## src/rtl/cpu_sequencer.sv

```systemverilog
// cpu_sequencer: eight-phase instruction sequencer for a small accumulator CPU.
// One instruction takes eight phases: fetch the instruction byte into the IR,
// then decode it into the control strobes for the operand access.
// A HLT instruction parks the sequencer in phase 4 until run is pulsed.
//
// Ports
//   clk           positive-edge clock
//   rst_          asynchronous active-low reset
//   mem_data[7:0] instruction byte from memory: [7:5] opcode, [4:0] address
//   zero          accumulator-is-zero flag, used by SKZ in phase 6
//   run           resume request, only looked at while halted
//   phase[2:0]    current sequencer phase
//   opcode[2:0]   IR[7:5]
//   operand_addr  IR[4:0], load data for the program counter
//   sel, mem_rd, mem_wr, load_ir, load_ac, load_pc, inc_pc, data_e, halt
//                 active-high control strobes
//
// state      | meaning
// INST_ADDR  | put PC on the address bus
// INST_FETCH | read instruction byte
// INST_LOAD  | IR captures mem_data at the end of this phase
// IDLE       | settle
// OP_ADDR    | bump PC; parking phase while halted
// OP_FETCH   | operand read for ALU ops
// ALU_OP     | ALU / jump / store / skip decision
// STORE      | write back or complete, then wrap to INST_ADDR
module cpu_sequencer (
  input  logic       clk,
  input  logic       rst_,
  input  logic [7:0] mem_data,
  input  logic       zero,
  input  logic       run,
  output logic [2:0] phase,
  output logic [2:0] opcode,
  output logic [4:0] operand_addr,
  output logic       sel,
  output logic       mem_rd,
  output logic       mem_wr,
  output logic       load_ir,
  output logic       load_ac,
  output logic       load_pc,
  output logic       inc_pc,
  output logic       data_e,
  output logic       halt
);

  typedef enum logic [2:0] {
    INST_ADDR  = 3'd0,
    INST_FETCH = 3'd1,
    INST_LOAD  = 3'd2,
    IDLE       = 3'd3,
    OP_ADDR    = 3'd4,
    OP_FETCH   = 3'd5,
    ALU_OP     = 3'd6,
    STORE      = 3'd7
  } phase_t;

  localparam logic [2:0] OP_HLT = 3'd0;
  localparam logic [2:0] OP_SKZ = 3'd1;
  localparam logic [2:0] OP_ADD = 3'd2;
  localparam logic [2:0] OP_AND = 3'd3;
  localparam logic [2:0] OP_XOR = 3'd4;
  localparam logic [2:0] OP_LDA = 3'd5;
  localparam logic [2:0] OP_STO = 3'd6;
  localparam logic [2:0] OP_JMP = 3'd7;

  phase_t     state, state_nxt;
  logic       halted, halted_nxt;
  logic [7:0] ir;
  logic       is_aluop;

  assign phase        = state;
  assign opcode       = ir[7:5];
  assign operand_addr = ir[4:0];
  assign is_aluop     = (opcode == OP_ADD) || (opcode == OP_AND) ||
                        (opcode == OP_XOR) || (opcode == OP_LDA);

  always_ff @(posedge clk or negedge rst_) begin
    if (!rst_) begin
      state  <= INST_ADDR;
      halted <= 1'b0;
      ir     <= 8'h00;
    end else begin
      state  <= state_nxt;
      halted <= halted_nxt;
      if (state == INST_LOAD) ir <= mem_data;
    end
  end

  always_comb begin
    state_nxt  = phase_t'(state + 3'd1);
    halted_nxt = halted;
    sel        = 1'b0;
    mem_rd     = 1'b0;
    mem_wr     = 1'b0;
    load_ir    = 1'b0;
    load_ac    = 1'b0;
    load_pc    = 1'b0;
    inc_pc     = 1'b0;
    data_e     = 1'b0;
    halt       = 1'b0;

    case (state)
      INST_ADDR: sel = 1'b1;
      INST_FETCH: begin
        sel    = 1'b1;
        mem_rd = 1'b1;
      end
      INST_LOAD: begin
        sel     = 1'b1;
        mem_rd  = 1'b1;
        load_ir = 1'b1;
      end
      IDLE: begin
        sel     = 1'b1;
        load_ir = 1'b1;
      end
      OP_ADDR: begin
        halt   = (opcode == OP_HLT);
        inc_pc = !halted;
        if (halted) begin
          // run is only honoured once the halted flag is already set, so a
          // run held high on the entry cycle cannot skip the halt.
          if (run) begin
            halted_nxt = 1'b0;
            state_nxt  = OP_FETCH;
          end else begin
            state_nxt  = OP_ADDR;
          end
        end else if (opcode == OP_HLT) begin
          halted_nxt = 1'b1;
          state_nxt  = OP_ADDR;
        end
      end
      OP_FETCH: mem_rd = is_aluop;
      ALU_OP: begin
        mem_rd  = is_aluop;
        load_ac = is_aluop;
        load_pc = (opcode == OP_JMP);
        data_e  = (opcode == OP_STO);
        inc_pc  = (opcode == OP_SKZ) && zero;
      end
      STORE: begin
        mem_rd  = is_aluop;
        load_ac = is_aluop;
        load_pc = (opcode == OP_JMP);
        data_e  = (opcode == OP_STO);
        mem_wr  = (opcode == OP_STO);
      end
      default: ;
    endcase
  end

endmodule

```

## config.mk

```make
export PLATFORM = ihp-sg13g2
export DESIGN_NAME = cpu_sequencer
export DESIGN_NICKNAME = d
export VERILOG_FILES = /design/src/rtl/cpu_sequencer.sv
export SDC_FILE = /design/constraint.sdc
export NUM_CORES = 1
export LEC_CHECK = 0
export ABC_AREA = 0
export BUFFER_PORTS_ARGS = -buffer_cell sg13g2_buf_4
export CORE_AREA = 20 20 83 86
export CTS_CLUSTER_DIAMETER = 80
export CTS_CLUSTER_SIZE = 6
export DETAILED_ROUTE_END_ITERATION = 8
export DIE_AREA = 0 0 103 106
export PLACE_DENSITY_LB_ADDON = 0.25
export RECOVER_POWER = 25
export SETUP_SLACK_MARGIN = 0.5
export SYNTH_ARGS = -nofsm -noshare
export SYNTH_HDL_FRONTEND = slang
export SYNTH_SLANG_ARGS = --single-unit
```

## constraint.sdc

```tcl
create_clock -name clk -period 0.9 [get_ports clk]
set_input_delay 0.045 -clock clk [delete_from_list [all_inputs] [get_ports clk]]
set_output_delay 0.045 -clock clk [all_outputs]
set_load 0.05 [all_outputs]
```

## ihp-sg13g2_excerpts/config.mk

```make
# Excerpt of ihp-sg13g2/config.mk
# A value set with ?= is a default, which the design's own settings replace.
export DONT_USE_CELLS += \
sg13g2_lgcp_1 \
sg13g2_sighold \
sg13g2_slgcp_1 \
sg13g2_dfrbp_2
export IO_PLACER_V ?= Metal2
export IO_PLACER_H ?= Metal3
export MIN_ROUTING_LAYER    ?= Metal2
export MAX_ROUTING_LAYER    ?= Metal5
```

## ihp-sg13g2_excerpts/tech.lef

```lef
# Excerpt of ihp-sg13g2/lef/sg13g2_tech.lef
LAYER Metal2
  TYPE ROUTING ;
  DIRECTION VERTICAL ;
  PITCH 0.48 ;
  WIDTH 0.20 ;
END Metal2
LAYER Metal3
  TYPE ROUTING ;
  DIRECTION HORIZONTAL ;
  PITCH 0.42 ;
  WIDTH 0.20 ;
END Metal3
LAYER Metal4
  TYPE ROUTING ;
  DIRECTION VERTICAL ;
  PITCH 0.48 ;
  WIDTH 0.20 ;
END Metal4
LAYER Metal5
  TYPE ROUTING ;
  DIRECTION HORIZONTAL ;
  PITCH 0.42 ;
  WIDTH 0.20 ;
END Metal5
# Excerpt of ihp-sg13g2/lef/sg13g2_stdcell.lef
SITE CoreSite
  CLASS CORE ;
  SIZE 0.48 BY 3.78 ;
END CoreSite
```

## ihp-sg13g2_excerpts/setRC.tcl

```tcl
# Excerpt of ihp-sg13g2/setRC.tcl
# Resistance in kohm and capacitance in pF, per um of wire. Final timing uses extracted values instead.
set_layer_rc -layer Metal2 -resistance 2.53519E-03 -capacitance 1.69121E-04
set_layer_rc -layer Metal3 -resistance 1.54329E-03 -capacitance 1.82832E-04
set_layer_rc -layer Metal4 -resistance 6.31424E-04 -capacitance 1.66454E-04
set_layer_rc -layer Metal5 -resistance 6.84051E-04 -capacitance 8.57431E-05
set_wire_rc -signal -resistance 2.07259E-03 -capacitance 1.73072E-04
set_wire_rc -clock -resistance 2.48603E-03 -capacitance 1.44812E-04
```

## ihp-sg13g2_excerpts/cells.lib

```liberty
/* Parts of the Liberty data used for synthesis and timing (excerpt, values as in the source). It
   holds, for a selection of cell families, the type with the most instances after synthesis. It
   also covers part of the worst setup path after synthesis. Delay tables are given for some arcs of
   that path, cut to the rows and columns near its slews and loads. Further tables are examples,
   with their first few index points only. Other cells, attributes and tables are omitted. */
/* ihp-sg13g2/lib/sg13g2_stdcell_typ_1p20V_25C.lib */
library (sg13g2_stdcell_typ_1p20V_25C) {
  delay_model : table_lookup;
  capacitive_load_unit (1,pf);
  leakage_power_unit : "1pW";
  time_unit : "1ns";
  voltage_unit : "1V";
  input_threshold_pct_fall : 50;
  input_threshold_pct_rise : 50;
  nom_temperature : 25;
  nom_voltage : 1.2;
  output_threshold_pct_fall : 50;
  output_threshold_pct_rise : 50;
  slew_lower_threshold_pct_fall : 20;
  slew_lower_threshold_pct_rise : 20;
  slew_upper_threshold_pct_fall : 80;
  slew_upper_threshold_pct_rise : 80;
  operating_conditions (sg13g2_stdcell_typ_1p20V_25C) {
    process : 1;
    temperature : 25;
    voltage : 1.2;
  }
  power_lut_template (POWER_7x7ds1) {
    variable_1 : input_transition_time;
    variable_2 : total_output_net_capacitance;
  }
  lu_table_template (TIMING_DELAY_7x7ds1) {
    variable_1 : input_net_transition;
    variable_2 : total_output_net_capacitance;
  }
  power_lut_template (passive_POWER_7x1ds1) {
    variable_1 : input_transition_time;
  }
  cell (sg13g2_a21o_1) {
    area : 12.7008;
    cell_leakage_power : 158.296;
    pin (X) {
      direction : "output";
      function : "((A1*A2)+B1)";
    }
    pin (A1) {
      direction : "input";
      capacitance : 0.00271758;
      rise_capacitance : 0.00270998;
      fall_capacitance : 0.00272519;
    }
    pin (A2) {
      direction : "input";
      capacitance : 0.00280734;
      rise_capacitance : 0.00285139;
      fall_capacitance : 0.00276328;
    }
    pin (B1) {
      direction : "input";
      capacitance : 0.00263163;
      rise_capacitance : 0.00269596;
      fall_capacitance : 0.00256731;
    }
  }
  cell (sg13g2_and2_1) {
    area : 9.072;
    pin (X) {
      direction : "output";
      function : "(A*B)";
      timing () {
        related_pin : "B";
        timing_sense : positive_unate;
        timing_type : combinational;
        cell_rise (TIMING_DELAY_7x7ds1) {
          index_1 ("0.3294, 0.6408, 1.263, 2.5074");
          index_2 ("0.039, 0.0648");
          values ( \
            "0.270243, 0.341977", \
            "0.319144, 0.390797", \
            "0.388548, 0.460117", \
            "0.485923, 0.559083" \
          );
        }
      }
    }
    pin (A) {
      direction : "input";
      capacitance : 0.00254256;
      rise_capacitance : 0.00254437;
      fall_capacitance : 0.00254074;
    }
    pin (B) {
      direction : "input";
      capacitance : 0.00253612;
      rise_capacitance : 0.0025895;
      fall_capacitance : 0.00248274;
    }
  }
  cell (sg13g2_dfrbpq_1) {
    area : 48.9888;
    cell_leakage_power : 510.516;
    pin (Q) {
      direction : "output";
      function : "IQ";
      timing () {
        related_pin : "CLK";
        timing_sense : non_unate;
        timing_type : rising_edge;
        cell_rise (TIMING_DELAY_7x7ds1) {
          index_1 ("0.0186, 0.0966");
          index_2 ("0.039, 0.0648, 0.108");
          values ( \
            "0.264872, 0.336742, 0.456284", \
            "0.303134, 0.374646, 0.494267" \
          );
        }
      }
    }
    pin (CLK) {
      direction : "input";
      capacitance : 0.00276968;
      rise_capacitance : 0.00296935;
      fall_capacitance : 0.00253673;
      internal_power () {
        rise_power (passive_POWER_7x1ds1) {
          index_1 ("0.0186, 0.0966");
          values ( \
            "0.0110468, 0.0106605" \
          );
        }
      }
    }
    pin (D) {
      direction : "input";
      capacitance : 0.00141962;
      rise_capacitance : 0.00140953;
      fall_capacitance : 0.00142972;
    }
    pin (RESET_B) {
      direction : "input";
      capacitance : 0.00508666;
      rise_capacitance : 0.00509659;
      fall_capacitance : 0.00507838;
    }
    ff (IQ,IQN) {
      clear : "RESET_B'";
      clocked_on : "CLK";
      next_state : "D";
    }
  }
  cell (sg13g2_mux2_1) {
    area : 18.144;
    cell_leakage_power : 246.339;
    pin (X) {
      direction : "output";
      function : "(!S*A0)+(S*A1)";
      internal_power () {
        related_pin : "S";
        rise_power (POWER_7x7ds1) {
          index_1 ("0.0186, 0.0966, 0.174");
          index_2 ("0.001, 0.0234");
          values ( \
            "0.00907677, 0.00945737", \
            "0.00898543, 0.00934673", \
            "0.00895423, 0.00924473" \
          );
        }
      }
    }
    pin (A0) {
      direction : "input";
      capacitance : 0.00278055;
      rise_capacitance : 0.00282301;
      fall_capacitance : 0.00273808;
    }
    pin (A1) {
      direction : "input";
      capacitance : 0.00288461;
      rise_capacitance : 0.0029269;
      fall_capacitance : 0.00284232;
    }
    pin (S) {
      direction : "input";
      capacitance : 0.00505031;
      rise_capacitance : 0.00509659;
      fall_capacitance : 0.00500403;
    }
  }
  cell (sg13g2_nand2_1) {
    area : 7.2576;
    pin (Y) {
      direction : "output";
      function : "!(A*B)";
      timing () {
        related_pin : "A";
        timing_sense : negative_unate;
        timing_type : combinational;
        cell_fall (TIMING_DELAY_7x7ds1) {
          index_1 ("0.174, 0.3294");
          index_2 ("0.001, 0.0234");
          values ( \
            "0.0657727, 0.201198", \
            "0.083334, 0.257155" \
          );
        }
      }
    }
    pin (A) {
      direction : "input";
      capacitance : 0.00288593;
      rise_capacitance : 0.00292764;
      fall_capacitance : 0.00284422;
    }
    pin (B) {
      direction : "input";
      capacitance : 0.00297812;
      rise_capacitance : 0.00309603;
      fall_capacitance : 0.0028602;
    }
  }
  cell (sg13g2_nor3_1) {
    area : 9.072;
    pin (Y) {
      direction : "output";
      function : "!(A+B+C)";
      timing () {
        related_pin : "B";
        timing_sense : negative_unate;
        timing_type : combinational;
        cell_rise (TIMING_DELAY_7x7ds1) {
          index_1 ("0.0186, 0.0966, 0.174");
          index_2 ("0.039, 0.0648");
          values ( \
            "0.406929, 0.632144", \
            "0.436026, 0.66196", \
            "0.462346, 0.688677" \
          );
        }
      }
    }
    pin (A) {
      direction : "input";
      capacitance : 0.00301098;
      rise_capacitance : 0.00297013;
      fall_capacitance : 0.00305182;
    }
    pin (B) {
      direction : "input";
      capacitance : 0.00302226;
      rise_capacitance : 0.00301265;
      fall_capacitance : 0.00303188;
    }
    pin (C) {
      direction : "input";
      capacitance : 0.00289876;
      rise_capacitance : 0.00297618;
      fall_capacitance : 0.00282134;
    }
  }
}
```

== After elaboration in Yosys (flattened, before gate mapping) ==
Index checks and enable logic that the tools add are counted.

* Register bits: 12
* Input bits: 12
* Word-level logic and storage cells: 46
* Output and inout port bits: 20

* Add/sub/neg operators: 1
* Mux-type cells: 16
* Equality and inequality tests: 14
* Reductions and logical operators: 12

{| class="wikitable"
|+ Operators with widths
! kind !! count
|-
| $eq 3x3->1 const B || 8
|-
| $eq 3x2->1 const B || 4
|-
| $mux 1 || 11
|-
| $mux 3 || 3
|-
| $eq 3x1->1 const B || 2
|-
| $logic_not 3->1 || 2
|-
| $reduce_or 2->1 || 3
|-
| $pmux 1 s2 || 2
|-
| $reduce_or 4->1 || 1
|-
| $add 3x1->3 const B || 1
|-
| $logic_or 1x1->1 || 3
|-
| $reduce_or 3->1 || 1
|-
| $logic_and 1x1->1 || 1
|-
| $logic_not 1->1 || 1
|}

== Longest topological paths before layout ==
* Depth in word-level cells: 5
* Mapped depth: 4
* Depth with buffers taken out: 3

== Worst setup path after synthesis ==
No wires, ideal clock.

* Kind: register to output
* From: register state[2] (netlist: phase[2])
* To: output port mem_wr
* Path buffers: 0
* Path slack: -530 ps
* Cell stages (with the launch flop): 4
* Arrival time: 1385 ps
* Data required time: 855 ps
* Cells stage by stage: dfrbpq_1 > nand2_1 > nor3_1 > and2_1

* Word-level cells in the longest chain between the ends: 2

{| class="wikitable"
|+ Ends and longest elaborated chain
! what !! RTL line !! RTL
|-
| start, declared || 67 || <nowiki>phase_t state, state_nxt;</nowiki>
|-
| start signal, assigned || 84 || <nowiki>state <= state_nxt;</nowiki>
|-
| $eq 3x3->1 || 103 || <nowiki>case (state)</nowiki>
|-
| $mux 1 || 103 ||
|-
| end, declared || 38 || <nowiki>output logic mem_wr,</nowiki>
|}

No other way between the ends.

== Worst setup path after layout ==
* From: register state[1] (netlist: phase[1])
* To: output port mem_wr

The elaborated chain is that of the path after synthesis.

== Cells and area after synthesis, for the excerpt's cell types ==
{| class="wikitable"
|+ Instances and area
! library cell !! count !! total area (um^2)
|-
| dfrbpq_1 || 12 || 587.9
|-
| mux2_1 || 9 || 163.3
|-
| a21o_1 || 3 || 38.1
|-
| and2_1 || 2 || 18.1
|-
| nor3_1 || 2 || 18.1
|-
| nand2_1 || 2 || 14.5
|-
| types not in the excerpt (13) || 20 || 226.8
|-
| total || 50 || 1066.9
|}

== Slew, load and delay along the worst setup path after synthesis ==
No wires, ideal clock.

* Kind: register to output
* Launch clock arrival: 0.0000 ns

{| class="wikitable"
|+ Arcs
! library cell !! arc !! transitions !! input slew (ns) !! fanout !! output load (pF) !! arc delay (ns) !! arrival at the output (ns)
|-
| dfrbpq_1 || CLK to Q || rise to rise || 0.0000 || 9 || 0.0757 || 0.3578 || 0.3578
|-
| nand2_1 || A to Y || rise to fall || 0.3126 || 2 || 0.0061 || 0.1201 || 0.4778
|-
| nor3_1 || B to Y || fall to rise || 0.0939 || 2 || 0.0526 || 0.5540 || 1.0319
|-
| and2_1 || B to X || rise to rise || 0.6760 || 1 || 0.0500 || 0.3536 || 1.3855
|}

* Arrival time: 1.3855 ns
* Data required time: 0.8550 ns
* Path slack: -0.5305 ns

==> key figures <==
Layout
  • Post-route cell area: 2360 um2
  • Core Util, Final: 62.5%
  • Multi-input logic area: ~480 um2
  • Non-filler instance count after layout: ~120
  • Reg area: around 600 um2
  • Fill count: 190
  • Final nets: ~130
  • Share of post-route cells with drive strength above 1: about two thirds
  • P&R area growth vs syn: 121%
  • N_diodes: 0

Setup path
  • Worst R2R Start: phase[1]
  • WS Path Type: reg -> out
  • Crit end category: output port
  • CP Launch Point: phase[1]
  • Data arrival time of the critical path: around 0.87 ns
  • Element type at the critical path start: flip-flop
  • Worst path required time: 0.85 ns
  • Crit path max fanout: 5

Job
  • Max-Cap Viols: 0

Power
  • Flop pwr share: 27.9%
  • Share of power burned in combinational logic: ~69%
  • Int Power: approximately 3.2 mW
  • P_sw: 1.60 mW
  • Pwr/cell area: 2020 nW/um2
  • Static leakage: around 120 nW
  • Net Sw Frac: 33.6%
  • VDD IR-drop max: 0.0162 V
  • Clock Power Share: 3.5%
  • Total Power: 4.76 mW

Timing
  • Sum of negative setup slack: -0.0295 ns
  • Worst-Margin Slew: ~0.23 ns
  • Final Cycle Share: 102%
  • Final Hold Fails: 0
  • Final setup viols: 3
  • Slew Viols, Final: 0
  • Max-fanout violation count: 0
  • Tmin final: 0.915 ns
  • FMAX: 1.09 GHz
  • Slew Limit Headroom: 90.9%
  • Post-route setup slack: -0.0149 ns
  • RSZ-0062 raised after global routing: yes
  • Hold slack: about 0.063 ns
  • Worst Skew: between 0.006 and 0.007 ns

Placement
  • Post-DP HPWL: 2.05 mm
  • Place WS: between 0.06 and 0.07 ns
  • I/O Buffers: 31
  • Placed inst area: 1560 um2
  • Placed Cells incl. Taps: 85
  • Routability cong.: 0.547

Clocking
  • Clock sinks: 12
  • CTS root buf: buf_2
  • H-tree depth: 1
  • Worst-path clk slew: approximately 0.070 ns
  • CTS tree: done
  • Deepest clock path buffer count: 2
  • Num CTS Buffers: 3
  • Hold_buf cts: 0
  • Worst skew pair latency: 0.17 ns

Synthesis
  • Synth Warn #: 1
  • Synth Cell Area: 1070 um2
  • Synth cell types: 19
  • Mean area per synthesized cell: 21.3 um2
  • Syn_nets: 62
  • #FFs+latches synth: 12
  • Main flop type after synthesis: dfrbpq_1
  • Register area share after synthesis: 55.1%
  • Yosys top cell area share: 55.1%
  • Mapped Cells: 50
  • Synth area leader: dfrbpq_1
  • Top cells by area, synth: dfrbpq_1 (55%), mux2_1 (15%), buf_8 (4.4%), a21o_1 (3.6%), nor2b_2 (2.4%)

Detailed routing
  • Metal3 wire length: 1.38 mm
  • Metal2 wire length: 1.66 mm
  • Iteration-0 DRC count of the detailed router: 21
  • DR vias: 580
  • Final wirelength: between 3 and 4 mm
  • TritonRoute pass-1 iters: 4
  • Via density: 4.96
  • DRC violation count after routing: 0
  • Antenna-violating nets left: 0
  • Wire per inst: ~26 um
  • Metal4 wire len: 7 um

Floorplan
  • Top Ports: 32
  • Initial core utilization: 28.3%
  • Die Ht: 106 um
  • Die X: between 100 and 150 um
  • Tapcell Cnt: 0
  • Die area: 10900 um2
  • Core area: 3770 um2
  • FP Rows: 16

Outcome
  • Failing checks: setup timing
  • Status: finished with violations

Global routing
  • Antenna violations before repair: 0
  • Largest net degree at the start of global routing: 9
  • First-pass GRT wire length: 4.54 mm
  • Vias in the first global route: 654
  • GRT Resource Usage Total: between 3 and 4%
  • Total global routing overflow: 0

Min path
  • Worst Hold Class: in -> reg
  • Min-delay src: mem_data[0]
-- layout by cell type (no fill, tap or decap), types with 2 or more instances in the layout --
cell type  instances
nor2b_2            2
nand2_2            2
buf_4             11
nor2_2             3
buf_2              6
dfrbpq_1           2
nand3_1            2
dfrbpq_2          10
buf_16             6
a21oi_2            2
buf_1             19
a21o_1             2
nor3_2             2
mux2_1             9
buf_8             27
-- path summary, 6_finish.rpt --
| kind | end | slack [ns] | depth (start not counted) |
|---|---|---|---|
| setup / recovery | mem_wr | -0.01 | 5 |
| hold / removal | ir[0] | 0.06 | 2 |
| setup reg to reg | ir[3] | 0.02 | 5 |
| hold reg to reg | phase[0] | 0.31 | 1 |
| max in group asynchronous | halted | 0.45 | 2 |
| min in group asynchronous | ir[0] | 0.14 | 1 |
-- sequential cells by signal (all words and copies together), names as in the netlist --
name and count:
ir 8, phase 3, halted 1
-- power by group through the flow --
stage / Combinational, mW / Clock, mW / Sequential (mW)
global placement: 1.79 / 0 / 1.31
finish: 3.26 / 0.167 / 1.33
CTS: 3.06 / 0.175 / 1.31
detailed placement: 1.80 / 0 / 1.31
global route: 3.41 / 0.196 / 1.35
floorplan: 0.801 / 0 / 1.67
-- layer usage --
metal / share of wire, % / up-vias / GRT usage (%)
Metal3: 45 / 2 / 6.52
Metal5: 0 / - / 0
Metal2: 55 / 256 / 9.70
Metal4: 0.23 / 0 / 0
Metal1: - / 322 / -
-- cells in the mapped netlist (2+ instances only) --
| cell | count |
|---|---|
| a21o_1 | 3 |
| and2_1 | 2 |
| mux2_1 | 9 |
| nand3_1 | 2 |
| nor2b_2 | 2 |
| dfrbpq_1 | 12 |
| inv_1 | 2 |
| nor3_1 | 2 |
| a21oi_1 | 2 |
| nor2_1 | 3 |
| nand2_1 | 2 |
| buf_8 | 2 |
-- cell type report --
cell class | count | area share [%]
Sequential cell | 12 | 25.7
Timing Repair Buffer | 66 | 52.3
Clock buffer | 3 | 1.15
Multi-Input combinational cell | 34 | 20.3
Inverter | 2 | 0.538
-- what timing repair did --
item,4_1_cts,5_1_grt
setup buffers,23,6
setup endpoints to repair,32,32
resized for setup,52,12
pin swaps,10,9
-- worst max-delay path, stage by stage (launching register included) --
cell,delay (ns)
dfrbpq_2,0.22
buf_1,0.08
nand2_2,0.06
nor3_2,0.11
and2_2,0.14
buf_8,0.09
-- cells by family after synthesis --
| group | synth area share [%] |
|---|---|
| simple gates | 14.8 |
| flops | 55.1 |
| mux | 15.3 |
| compound gates | 6.63 |
| buf+inv | 5.44 |
| xor+xnor | 2.72 |
(Power assumes the default switching activity.)
